### config.mk
export PLATFORM = ihp-sg13g2
export DESIGN_NAME = seq_divider
export DESIGN_NICKNAME = d
export VERILOG_FILES = /design/src/rtl/seq_divider.sv
export SDC_FILE = /design/constraint.sdc
export NUM_CORES = 1
export LEC_CHECK = 0
export BUFFER_PORTS_ARGS = -buffer_cell sg13g2_buf_2
export CORE_MARGIN = 20
export CORE_UTILIZATION = 50
export CTS_BUF_LIST = sg13g2_buf_8 sg13g2_buf_16
export CTS_CLUSTER_SIZE = 5
export DETAILED_ROUTE_END_ITERATION = 7
export PLACE_DENSITY = 0.73
export SYNTH_ARGS = -nofsm -noshare
export SYNTH_HDL_FRONTEND = slang
export SYNTH_SLANG_ARGS = --single-unit
### constraint.sdc
create_clock -name clk -period 2.04 [get_ports clk]
set_clock_uncertainty 0.05 [all_clocks]
set_input_delay 0.306 -clock clk [delete_from_list [all_inputs] [get_ports clk]]
set_output_delay 0.306 -clock clk [all_outputs]
set_load 0.01 [all_outputs]
### src/rtl/seq_divider.sv
// Iterative restoring divider: 2W-bit dividend / W-bit divisor, one quotient bit per clock.
// start/busy/done handshake; Q, R and DZ hold until the next operation completes.
module seq_divider #(
    parameter int unsigned W = 4
) (
    input  logic             clk,
    input  logic             rst,
    input  logic             start,
    input  logic [2*W-1:0]   X,
    input  logic [W-1:0]     Y,
    output logic             busy,
    output logic             done,
    output logic [2*W-1:0]   Q,
    output logic [W-1:0]     R,
    output logic             DZ
);

    localparam int unsigned CW = $clog2(2*W + 1);
    localparam logic [CW-1:0] ITERS = CW'(2*W);

    typedef enum logic [1:0] {
        S_IDLE,
        S_RUN,
        S_DONE
    } state_t;

    state_t          r_state;
    logic [2*W-1:0]  r_a;
    logic [W-1:0]    r_p;
    logic [W-1:0]    r_d;
    logic [CW-1:0]   r_cnt;
    logic            r_busy;
    logic            r_done;
    logic [2*W-1:0]  r_q;
    logic [W-1:0]    r_r;
    logic            r_dz;

    logic [W:0]      w_t;
    logic [W:0]      w_diff;
    logic            w_ge;
    logic [W-1:0]    w_p_next;
    logic [2*W-1:0]  w_a_next;
    logic            w_last;

    // The partial remainder stays below the divisor, so T < 2D and the borrow bit
    // of T - D alone decides T >= D; P therefore fits in W bits.
    always_comb begin
        w_t      = {r_p, r_a[2*W-1]};
        w_diff   = w_t - {1'b0, r_d};
        w_ge     = ~w_diff[W];
        w_p_next = w_ge ? w_diff[W-1:0] : w_t[W-1:0];
        w_a_next = {r_a[2*W-2:0], w_ge};
        w_last   = (r_cnt == CW'(1));
    end

    always_ff @(posedge clk or posedge rst) begin
        if (rst) begin
            r_state <= S_IDLE;
            r_a     <= '0;
            r_p     <= '0;
            r_d     <= '0;
            r_cnt   <= '0;
            r_busy  <= 1'b0;
            r_done  <= 1'b0;
            r_q     <= '0;
            r_r     <= '0;
            r_dz    <= 1'b0;
        end else begin
            case (r_state)
                S_IDLE, S_DONE: begin
                    r_done <= 1'b0;
                    r_busy <= 1'b0;
                    r_state <= S_IDLE;
                    if (start) begin
                        r_d <= Y;
                        if (Y == '0) begin
                            r_state <= S_DONE;
                            r_done  <= 1'b1;
                            r_q     <= '1;
                            r_r     <= '0;
                            r_dz    <= 1'b1;
                        end else begin
                            r_state <= S_RUN;
                            r_busy  <= 1'b1;
                            r_a     <= X;
                            r_p     <= '0;
                            r_cnt   <= ITERS;
                        end
                    end
                end
                S_RUN: begin
                    r_a   <= w_a_next;
                    r_p   <= w_p_next;
                    r_cnt <= r_cnt - CW'(1);
                    if (w_last) begin
                        r_state <= S_DONE;
                        r_busy  <= 1'b0;
                        r_done  <= 1'b1;
                        r_q     <= w_a_next;
                        r_r     <= w_p_next;
                        r_dz    <= 1'b0;
                    end
                end
                default: begin
                    r_state <= S_IDLE;
                    r_busy  <= 1'b0;
                    r_done  <= 1'b0;
                end
            endcase
        end
    end

    assign busy = r_busy;
    assign done = r_done;
    assign Q    = r_q;
    assign R    = r_r;
    assign DZ   = r_dz;

endmodule
## Word level (Yosys, flattened, before mapping)

Cells that the tools add are included.
W data, S select, Z words.

| operators by class | value |
|---|---|
| add/subtract/negate cells | 2 |
| $mul | 0 |
| divide/modulo/power cells | 0 |
| $lt $le $gt $ge | 0 |
| equal/unequal tests | 7 |
| shifts and indexed selects | 0 |
| muxes and demuxes | 33 |
| bitwise gates (word level) | 1 |
| reductions and logical operators | 7 |

Operator list:

| operator | count |
|---|---|
| $mux W8 | 5 |
| $mux W4 | 8 |
| $pmux W8 S2 | 2 |
| $pmux W4 S2 | 3 |
| $mux W1 | 8 |
| $ne A2 B2 Y1 const B | 4 |
| $mux W2 | 3 |
| $pmux W1 S2 | 3 |
| $sub A5 B4 Y5 | 1 |
| $eq A4 B1 Y1 const B | 1 |
| $logic_not A4 Y1 | 1 |
| $pmux W2 S2 | 1 |
| $reduce_and A4 Y1 | 1 |
| $sub A4 B1 Y4 const B | 1 |
| $reduce_and A3 Y1 | 1 |
| $eq A2 B1 Y1 const B | 1 |
| $eq A2 B2 Y1 const B | 1 |
| $logic_not A2 Y1 | 1 |
| $reduce_and A2 Y1 | 1 |
| $reduce_bool A2 Y1 | 1 |
| $reduce_or A2 Y1 | 1 |
| $not A1 Y1 | 1 |

| word-level totals | value |
|---|---|
| bits in registers | 37 |
| latch bits | 0 |
| bits in writable memories | 0 |
| bits in read-only memories | 0 |
| input port bits | 15 |
| output and inout port bits | 15 |
| logic and storage cells | 60 |
| memories kept | 0 |

## Logic depth before layout (Yosys ltp)

Gate-level depths: netlist of the first run.

| depth | value |
|---|---|
| depth after elaboration | 4 |
| gate-level depth with buffers | 8 |

## Worst setup path before layout of the first run

No wires, ideal clock.

| timing path | value |
|---|---|
| path type | reg2reg |
| start | register r_a[7] |
| end | register r_p[2] |
| arrival time | 1092 ps |
| data required time | 1870 ps |
| slack | 778 ps |
| cell stages (with the launch flop) | 8 |
| path buffers | 1 |
| cell sequence | dfrbpq_1 nand2b_2 o21ai_1 o21ai_1 a21o_1 buf_8 or4_2 nand4_1 |

| on the way | value |
|---|---|
| longest elaborated chain between the ends | 3 |

RTL lines:

| item | line | text |
|---|---|---|
| start, declared | 28 | `logic [2*W-1:0] r_a;` |
| start signal, assigned | 92 | `r_a <= w_a_next;` |
| $sub A5 B4 Y5 | 49 | `w_diff = w_t - {1'b0, r_d};` |
| $mux W4 | 51 | `w_p_next = w_ge ? w_diff[W-1:0] : w_t[W-1:0];` |
| $pmux W4 S2 | 69 | `case (r_state)` |
| end signal, assigned | 93 | `r_p <= w_p_next;` |
| end, declared | 29 | `logic [W-1:0] r_p;` |

No other way between the ends.
A chain may end at the register's enable or synchronous reset.

## Worst setup path after layout of the first run

| timing path | value |
|---|---|
| start | register r_cnt[0] |
| end | register r_q[6], in the netlist Q[6] |

| on the way | value |
|---|---|
| longest elaborated chain between the ends | 3 |

RTL lines:

| item | line | text |
|---|---|---|
| start, declared | 31 | `logic [CW-1:0] r_cnt;` |
| start signal, assigned | 94 | `r_cnt <= r_cnt - CW'(1);` |
| $eq A4 B1 Y1 | 53 | `w_last = (r_cnt == CW'(1));` |
| $ne A2 B2 Y1 (no source line) | - |  |
| $reduce_and A4 Y1 (no source line) | - |  |
| end signal, assigned | 99 | `r_q <= w_a_next;` |
| end, declared | 34 | `logic [2*W-1:0] r_q;` |

No other way between the ends.

==> results of run 1 <==
cell families after synthesis:
logic type      Yosys count  share of synthesized area, %
mux                       7                          3.80
buf+inv                  36                          7.66
xor+xnor                  4                          1.71
simple gates             75                          20.0
compound gates           55                          16.3
flops                    35                          50.6
critical path, delay by kind of cell, from the launching register on:
family | cells | cell delay [ns]
DFF | 1 | 0.24
AOI/OAI and AO/OA | 1 | 0.11
and+or+nand+nor | 3 | 0.67
buffers and inverters | 2 | 0.22
layout make-up:
class	instances	area, um2	share of cell area [%]
Clock inverter	5	27.2	0.694
Inverter	26	142	3.61
Sequential cell	35	1710	43.8
Timing Repair Buffer	49	408	10.4
Clock buffer	9	212	5.42
Multi-Input combinational cell	141	1420	36.1
state kept, by name, summed over array words and instances, names as in the netlist:
name and cells:
r_d 4, R 4, DZ 1, Q 8, r_p 4, r_state 2, r_cnt 4, r_a 8
how the worst min path moves through the flow:
| stage | end | slack, ns |
|---|---|---|
| 2_1_floorplan | r_cnt[3]$_DFFE_PP0P_ | 0.22 |
| 3_3_place_gp | Q[1]$_DFFE_PP0P_ | 0.22 |
| 3_5_place_dp | Q[3]$_DFFE_PP0P_ | 0.23 |
| 4_1_cts | Q[3]$_DFFE_PP0P_ | 0.24 |
| 5_1_grt | Q[5]$_DFFE_PP0P_ | 0.25 |
| 6_report | Q[3]$_DFFE_PP0P_ | 0.23 |
per-stage QoR:
stage / hold slack [ns] / std cells / utilization (%) / instance area (um2) / setup WS, ns
2_1_floorplan: 0.222 / 212 / - / 3390 / 0.778
3_3_place_gp: 0.224 / 251 / 56.5 / 3680 / 0.564
3_5_place_dp: 0.227 / 251 / 56.5 / 3680 / 0.561
4_1_cts: 0.235 / 265 / 60.2 / 3920 / 0.625
5_1_grt: 0.254 / 265 / 60.2 / 3920 / 0.496
6_report: 0.230 / 265 / 60.2 / 3920 / 0.636
routing by layer:
layer,wire length [um],part of all wire [%]
Metal3,2570,42
Metal5,0,0
Metal4,138,2.3
Metal2,3350,55
cells in the mapped netlist:
cell,n,area [um2]
or4_1,2,29.0
nor2b_1,3,27.2
and3_1,2,25.4
nor3_1,1,9.07
a22oi_1,12,130
dfrbpq_1,35,1710
nor2_1,13,94.3
nand4_1,8,87.1
mux2_1,6,109
a21oi_1,5,45.4
nor2b_2,1,12.7
a21o_1,4,50.8
nor4_1,2,21.8
or3_1,2,25.4
xnor2_1,2,29.0
and2_1,3,27.2
nand2_1,26,189
nand3_1,6,54.4
buf_8,1,23.6
buf_1,2,14.5
o21ai_1,31,281
a21oi_2,2,29.0
mux2_2,1,20.0
buf_4,3,43.5
xor2_1,2,29.0
buf_2,4,36.3
inv_1,26,142
nand2b_2,1,14.5
nand2b_1,3,27.2
or4_2,2,32.7
a221oi_1,1,14.5
power by group through the flow:
stage | Clock (mW) | Sequential [mW] | Combinational [mW]
4_1_cts | 0.533 | 1.50 | 1.09
5_1_grt | 0.559 | 1.53 | 1.21
3_3_place_gp | 0 | 1.50 | 1.06
6_report | 0.524 | 1.50 | 1.09
2_1_floorplan | 0 | 1.50 | 0.823
3_5_place_dp | 0 | 1.51 | 1.09
==> summary.txt, run 1 <==
Run status
  • Status: finished clean

Layout
  • Commonest cells after routing, fill and taps aside: dfrbpq_1, inv_1, o21ai_1, buf_2, nand2_1
  • Layout fillers: 356
  • Antenna diodes: 0
  • Nets: 277
  • Commonest non-fill, non-tap cell in the layout: dfrbpq_1
  • Proportion of layout cells with a drive suffix above 1: 17.0%
  • Area Growth Syn to Fin: 15.6%

Floorplan
  • # IOs: 30
  • Tap cells: 0
  • Chip height: 122 um
  • Starting Density: 52.0%
  • Core ar.: 6520 um2
  • Die width: 122 um
  • Die area: 15,000 um2
  • Rows: 21

Clocking
  • Hold-fix buffers at CTS: 0
  • CTS max path bufs: 2
  • Number of setup buffers added after CTS: 0
  • Worst skew pair latency: 0.17 ns
  • Clk sink count: 35
  • CTS clk-pin slew, worst paths: 0.03 ns
  • H-Tree Depth: 3
  • Clock buffer count from CTS: 9
  • Clk root buf: buf_8
  • Post_cts resized: 0
  • CTS tree: done

Logic synthesis
  • Synth unique cells: 31
  • Mapped Cells: 212
  • Yosys reg bits: 35
  • Register area share after synthesis: 50.6%
  • Mapped cell area: 3390 um2
  • Synth warnings: 1
  • Mean Syn Cell Area: 16.0 um2
  • Syn_nets: 227

Critical path
  • CP max-delay cell: nor4_1
  • Crit end category: flop
  • Setup CP Type: flop to flop
  • Reg-to-reg endpoint: Q[6]$_DFFE_PP0P_
  • Max Fanout on Critical Path: 8
  • FF-to-FF setup slack: 0.64 ns
  • Crit path capture: Q[6]$_DFFE_PP0P_
  • Crit path arrival time: 1.39 ns
  • Crit-path cells: inv_1 -> nor4_1 -> nand2_1 -> and2_1 -> buf_1 -> a22oi_1
  • Worst EP required: 2.02 ns
  • Origin of the critical flop-to-flop path: r_cnt[0]$_DFFE_PP0P_
  • Max stage delay on crit path: 0.26 ns
  • Worst setup path start: r_cnt[0]$_DFFE_PP0P_
  • Reg2Reg Depth: 6
  • Worst Setup Start Kind: flop

Hold path
  • Min-delay src: Q[3]$_DFFE_PP0P_
  • Hold Crit Class: flop to flop
  • Worst hold stages: 2

Pwr
  • Lkg Pwr: 182 nW
  • Total Power: 3.11 mW
  • Switch Pwr: 966 uW
  • Clock share of power: 16.8%
  • Int Pwr: 2.15 mW
  • PD cells: 794 nW/um2
  • Comb power frac: 34.9%
  • Sequential share of power: 48.2%
  • Peak supply drop: 9170 uV
  • Switching Share: 31.0%

Route
  • Router iterations before antenna repair: 4
  • Residual DRC: 0
  • Post-route ant nets: 0
  • Via/cell ratio: 5.99
  • Wirelength per Cell: 22.8 um
  • Vias: 1,588
  • Routed wire length: 6.05 mm
  • DRT iter0 DRCs: 102

GRT
  • Vias in the first global route: 1,605
  • Overall routing resource usage: 6.01%
  • Initial antenna violation count: 0
  • GRT Residual Overflow: 0
  • GR Util Metal2: 15.3%
  • First-pass GRT wire length: 9.81 mm
  • Busiest metal layer after global routing: Metal2
  • GR Util Metal4: 0%
  • Routing usage on Metal3: 9.42%
  • Pin count of the biggest net entering global routing: 9

STA
  • Tcrit/Tclk final: 68.8%
  • Worst-Margin Slew: 0.280 ns
  • Max-fanout violation count: 0
  • Pins over their slew limit: 0
  • Setup Viol. Count Final: 0
  • Slew Limit Headroom: 88.8%
  • Minimum clock period: 1.40 ns
  • Unrepaired setup endpoints after global routing: false
  • Max Clk Rate: 712 MHz
  • Final hold vios: 0
  • Setup TNS: 0 ns

Placement
  • DPL Wire Length: 4.64 mm
  • GPL Wtd Cong: 0.472
  • Port Buffers: 29

Run
  • Max Cap Violations: 0
(Power assumes the default switching activity.)
==> run 2: changes to the inputs <==
- clock period: 2.04 -> 1.3 ns (I/O delays scaled with it)
==> run 2 against run 1 <==
  * Hold slack worse by 0.073 ns
  * Wire length is 7.2% higher
  * Sequential share of layout area is 2.4 points lower
  * Critical path depth is 1 higher
  * Clock power is 54% higher
  * Sequential cell count stayed put
  * Clock-buffer cell count stayed put
  * Non-clock buffer count is 22 higher
  * Critical endpoint is now R[1]$_DFFE_PP0P_
  * Largest power group unchanged
  * Global-route usage is 0.43 points higher
==> summary.txt, run 2 (synthesized netlist as in run 1, its figures left out) <==
Route
  • Post-route ant nets: 0 (unchanged)
  • Vias: 1,698 (was 1,588)
  • Router iterations before antenna repair: 4 (unchanged)
  • DRT iter0 DRCs: 100 (was 102)
  • Routed wire length: 6.49 mm (was 6.05 mm)
  • Via/cell ratio: 5.92 (was 5.99)
  • Wirelength per Cell: 22.6 um (was 22.8 um)
  • Residual DRC: 0 (unchanged)

Layout
  • Proportion of layout cells with a drive suffix above 1: 19.9% (was 17.0%)
  • Antenna diodes: 0 (unchanged)
  • Area of the multi-input gates: 1420 um2 (about the same)
  • Final Cell Area: 4150 um2 (was 3920 um2)
  • Area Growth Syn to Fin: 22.6% (was 15.6%)
  • Reg area: 1720 um2 (was 1710 um2)
  • Commonest cells after routing, fill and taps aside: dfrbpq_1, buf_2, buf_1, inv_1, o21ai_1 (was dfrbpq_1, inv_1, o21ai_1, buf_2, nand2_1)
  • Nets: 299 (was 277)
  • Layout fillers: 358 (was 356)

STA
  • Tcrit/Tclk final: 99.5% (was 68.8%)
  • Max Clk Rate: 773 MHz (was 712 MHz)
  • Final hold vios: 0 (unchanged)
  • Worst-Margin Slew: 0.227 ns (was 0.280 ns)
  • Final hold slack: 0.156 ns (was 0.230 ns)
  • Setup Viol. Count Final: 0 (unchanged)
  • Max-fanout violation count: 0 (unchanged)
  • Minimum clock period: 1.29 ns (was 1.40 ns)
  • Pins over their slew limit: 0 (unchanged)
  • Unrepaired setup endpoints after global routing: true (was false)
  • Slew Limit Headroom: 90.9% (was 88.8%)

Pwr
  • PD cells: 1250 nW/um2 (was 794 nW/um2)
  • Sequential share of power: 44.6% (was 48.2%)
  • Switching Share: 31.0% (about the same)
  • Lkg Pwr: 169 nW (was 182 nW)
  • Clock share of power: 15.5% (was 16.8%)
  • Comb power frac: 39.8% (was 34.9%)
  • Peak supply drop: 8780 uV (was 9170 uV)
  • Switch Pwr: 1.61 mW (was 966 uW)
  • Total Power: 5.19 mW (was 3.11 mW)
  • Int Pwr: 3.58 mW (was 2.15 mW)

Clocking
  • Clk sink count: 35 (unchanged)
  • Worst skew pair latency: 0.17 ns (about the same)
  • CTS tree: done (unchanged)
  • Clk root buf: buf_8 (unchanged)
  • CTS max path bufs: 2 (unchanged)
  • Clock buffer count from CTS: 9 (unchanged)
  • Hold-fix buffers at CTS: 0 (unchanged)
  • H-Tree Depth: 3 (unchanged)
  • CTS clk-pin slew, worst paths: 0.03 ns (about the same)

Critical path
  • Worst EP required: 1.29 ns (was 2.02 ns)
  • Setup CP Type: flop to flop (unchanged)
  • Crit end category: flop (unchanged)
  • Crit path arrival time: 1.28 ns (was 1.39 ns)
  • Max Fanout on Critical Path: 4 (was 8)
  • Worst Setup Start Kind: flop (unchanged)

Floorplan
  • Die width: 122 um (unchanged)
  • Die area: 15,000 um2 (unchanged)
  • Tap cells: 0 (unchanged)
  • Core ar.: 6520 um2 (unchanged)
  • Starting Density: 52.0% (unchanged)
  • # IOs: 30 (unchanged)
  • Rows: 21 (unchanged)
  • Chip height: 122 um (unchanged)

Run status
  • Status: finished clean (unchanged)

Placement
  • Port Buffers: 29 (unchanged)
  • GPL Wtd Cong: 0.469 (was 0.472)
  • DPL Wire Length: 4.98 mm (was 4.64 mm)
  • Placed Area: 3860 um2 (was 3680 um2)

GRT
  • Vias in the first global route: 1,701 (was 1,605)
  • Pin count of the biggest net entering global routing: 9 (unchanged)
  • Initial antenna violation count: 0 (unchanged)
  • GRT Residual Overflow: 0 (unchanged)
  • First-pass GRT wire length: 10.3 mm (was 9.81 mm)
  • Overall routing resource usage: 6.44% (was 6.01%)

Run
  • Max Cap Violations: 0 (unchanged)

Hold path
  • Hold Crit Class: input port to flop (was flop to flop)
## run 2: layout make-up
cell class	count	share of cell area, %
flip-flops and latches	35	41.3
multi-input cells	141	34.1
repair buffers	71	15.4
clock buffers	9	5.11
inverters	26	3.41
clock inverters	5	0.655
## run 2: per-layer routing
metal   GRT usage, %  wire length (um)  vias up
Metal5             0                 0        -
Metal4             0               211        0
Metal3          10.1              2640       42
Metal2          16.4              3640      751
Metal1             -                 -      905
## run 2: stage by stage
step / worst slack (ns) / instances / TNS [ns] / util, %
after floorplan: 0.0379 / 212 / 0 / -
final: 0.00590 / 287 / 0 / 63.8
after global placement: 0.0320 / 268 / 0 / 59.2
after detailed placement: 0.0421 / 268 / 0 / 59.2
after CTS: 0.0234 / 282 / 0 / 62.9
after global routing: -0.0726 / 287 / -0.285 / 63.8
## run 2: what timing repair did
item                                    4_1_cts  5_1_grt
setup buffers                                 0        5
resized for setup                             0        4
endpoints found under the setup margin        0        8
## run 2: worst paths after layout
check                           cells after the start                 end               start  slack [ns]
worst max-delay path                                7    R[1]$_DFFE_PP0P_  r_a[7]$_DFFE_PP0P_       0.006
worst min-delay path                                3  r_d[1]$_DFFE_PP0P_                Y[1]        0.16
worst max register to register                      7    R[1]$_DFFE_PP0P_  r_a[7]$_DFFE_PP0P_       0.006
worst min register to register                      2    Q[7]$_DFFE_PP0P_    Q[7]$_DFFE_PP0P_        0.23
max in group asynchronous                           4  r_p[0]$_DFFE_PP0P_                 rst        0.61
min in group asynchronous                           2  r_a[3]$_DFFE_PP0P_                 rst        0.29
## run 2: worst max-delay path: stages (launching register included)
cell,delay [ns]
dfrbpq_2,0.18
nand2b_2,0.13
o21ai_1,0.11
o21ai_1,0.15
buf_1,0.11
a221oi_1,0.18
a22oi_1,0.15
o21ai_1,0.11
## run 2: power groups by stage
stage	Clock, mW	Sequential, mW	Combinational (mW)
after global placement	0	2.31	1.87
after CTS	0.825	2.32	1.93
after global routing	0.868	2.36	2.29
after detailed placement	0	2.32	1.92
final	0.806	2.32	2.07
after floorplan	0	2.36	1.29
==> run 3: changes to the inputs <==
- BUFFER_PORTS_ARGS: -buffer_cell sg13g2_buf_2 -> -buffer_cell sg13g2_buf_4
- CTS_BUF_LIST: sg13g2_buf_8 sg13g2_buf_16 -> sg13g2_buf_4
==> run 3 against run 2 <==
  * Register-to-register slack improved by 0.02 ns
  * Combinational power down 3%
  * Global-route usage shrank 0.25 points
  * Power is 6.3% lower
  * Final cell count shrank 3.5%
  * Non-clock buffer count down 10
  * Clock-buffer cell count stayed put
==> summary.txt, run 3 (synthesized netlist as in run 1, its figures left out) <==
GRT
  • Overall routing resource usage: 6.18% (was 6.44%)
  • Vias in the first global route: 1,568 (was 1,701)
  • GRT Residual Overflow: 0 (unchanged)
  • Initial antenna violation count: 0 (unchanged)
  • Pin count of the biggest net entering global routing: 9 (unchanged)
  • First-pass GRT wire length: 9.90 mm (was 10.3 mm)

Critical path
  • Crit-path cells: nand2b_2 -> o21ai_1 -> o21ai_1 -> xor2_1 -> mux2_1 -> o21ai_1 (was nand2b_2 -> o21ai_1 -> o21ai_1 -> buf_1 -> a221oi_1 -> a22oi_1 -> o21ai_1)
  • Max Fanout on Critical Path: 4 (unchanged)
  • Crit path arrival time: 1.33 ns (was 1.28 ns)
  • Worst Setup Start Kind: flop (unchanged)
  • Max stage delay on crit path: 0.25 ns (was 0.18 ns)
  • Crit end category: flop (unchanged)
  • Worst EP required: 1.35 ns (was 1.29 ns)
  • Worst setup path start: r_a[7]$_DFFE_PP0P_ (unchanged)
  • Critical path's top delay family: compound AO/OA/AOI/OAI gates (unchanged)
  • CP most frequent cell: o21ai_1 (unchanged)
  • Setup CP Type: flop to flop (unchanged)
  • Origin of the critical flop-to-flop path: r_a[7]$_DFFE_PP0P_ (unchanged)
  • CP max-delay cell: xor2_1 (was dfrbpq_2)
  • Worst Path Buf+Inv: 0 (was 1)

Layout
  • Proportion of layout cells with a drive suffix above 1: 19.5% (was 19.9%)
  • Commonest non-fill, non-tap cell in the layout: buf_4
  • Area Growth Syn to Fin: 22.4% (was 22.6%)
  • Nets: 289 (was 299)
  • Commonest cells after routing, fill and taps aside: buf_4, dfrbpq_1, inv_1, o21ai_1, buf_1 (was dfrbpq_1, buf_2, buf_1, inv_1, o21ai_1)
  • Finished Layout Cells: 277 (was 287)
  • Final Util: 63.7% (was 63.8%)
  • Final Cell Area: 4150 um2 (about the same)
  • Antenna diodes: 0 (unchanged)

STA
  • Tcrit/Tclk final: 98.3% (was 99.5%)
  • Final setup margin: 0.0225 ns (was 0.00590 ns)
  • Setup TNS: 0 ns (unchanged)
  • Pins over their slew limit: 0 (unchanged)
  • Slew Limit Headroom: 89.9% (was 90.9%)
  • Max Clk Rate: 783 MHz (was 773 MHz)
  • Worst-Margin Slew: 0.253 ns (was 0.227 ns)
  • Minimum clock period: 1.28 ns (was 1.29 ns)
  • Max-fanout violation count: 0 (unchanged)
  • Setup Viol. Count Final: 0 (unchanged)
  • Unrepaired setup endpoints after global routing: true (unchanged)
  • Final hold vios: 0 (unchanged)
  • Final hold slack: 0.0823 ns (was 0.156 ns)

Route
  • Residual DRC: 0 (unchanged)
  • DRT iter0 DRCs: 68 (was 100)
  • Router iterations before antenna repair: 4 (unchanged)
  • Wirelength per Cell: 22.8 um (was 22.6 um)
  • Routed wire length: 6.33 mm (was 6.49 mm)
  • Post-route ant nets: 0 (unchanged)
  • Via/cell ratio: 5.91 (was 5.92)
  • Vias: 1,636 (was 1,698)

Floorplan
  • Die width: 122 um (unchanged)
  • Starting Density: 52.0% (unchanged)
  • # IOs: 30 (unchanged)
  • Die area: 15,000 um2 (unchanged)
  • Core ar.: 6520 um2 (unchanged)
  • Tap cells: 0 (unchanged)
  • Rows: 21 (unchanged)
  • Chip height: 122 um (unchanged)

Placement
  • Placed Area: 3930 um2 (was 3860 um2)
  • Port Buffers: 29 (unchanged)
  • Dpl ws: 0.0377 ns (was 0.0421 ns)
  • GPL Wtd Cong: 0.468 (was 0.469)
  • Placed cells: 259 (was 268)
  • DPL Wire Length: 4.88 mm (was 4.98 mm)

Clocking
  • Clk root buf: buf_4 (was buf_8)
  • Clock buffer count from CTS: 9 (unchanged)
  • Clk sink count: 35 (unchanged)
  • Worst skew pair latency: 0.22 ns (was 0.17 ns)
  • CTS tree: done (unchanged)
  • H-Tree Depth: 3 (unchanged)
  • CTS clk-pin slew, worst paths: 0.04 ns (was 0.03 ns)
  • CTS max path bufs: 2 (unchanged)

Hold path
  • Hold Crit Class: input port to flop (unchanged)
  • Min-delay src: Y[1] (unchanged)

Pwr
  • PD cells: 1170 nW/um2 (was 1250 nW/um2)
  • Peak supply drop: 9950 uV (was 8780 uV)
  • Lkg Pwr: 175 nW (was 169 nW)
  • Total Power: 4.86 mW (was 5.19 mW)

Run status
  • Status: finished clean (unchanged)

Run
  • Max Cap Violations: 0 (unchanged)
-- run 3: worst min-delay path: cells and delay by family --
family	cells	cell delay [ns]
buf+inv	1	0.06
compound gates	1	0.04
simple gates	1	0.03
-- run 3: timing repair --
action | CTS | global route
setup endpoints to repair | 0 | 16
hold buffers | 0 | 0
gates resized for setup | 0 | 4
setup buffers | 0 | 4
-- run 3: power breakdown --
part	switching, mW	total [mW]	internal [mW]
clock	0.254	0.519	0.265
combinational	1.08	2.01	0.928
sequential	0.190	2.33	2.14
total	1.53	4.86	3.33
-- run 3: final cells by class --
cell class	count	area (um2)
timing repair buffer	61	702
fill	331	2370
multi-input combinational	141	1430
clock buffer	9	131
inverter	26	142
sequential	35	1720
clock inverter	5	27.2
-- run 3: path summary, 6_finish.rpt --
kind	end	slack, ns	depth (start not counted)
worst max-delay path	R[3]$_DFFE_PP0P_	0.02	6
worst min-delay path	r_d[1]$_DFFE_PP0P_	0.08	3
worst max register to register	R[3]$_DFFE_PP0P_	0.02	6
worst min register to register	R[3]$_DFFE_PP0P_	0.24	2
max in group asynchronous	Q[2]$_DFFE_PP0P_	0.66	3
min in group asynchronous	Q[6]$_DFFE_PP0P_	0.23	2
-- run 3: metal layers --
| layer | up-vias | GRT usage [%] | wire length [um] |
|---|---|---|---|
| Metal1 | 885 | - | - |
| Metal2 | 709 | 16.1 | 3600 |
| Metal3 | 40 | 9.45 | 2580 |
| Metal4 | 2 | 0 | 133 |
| Metal5 | - | 0 | 11 |
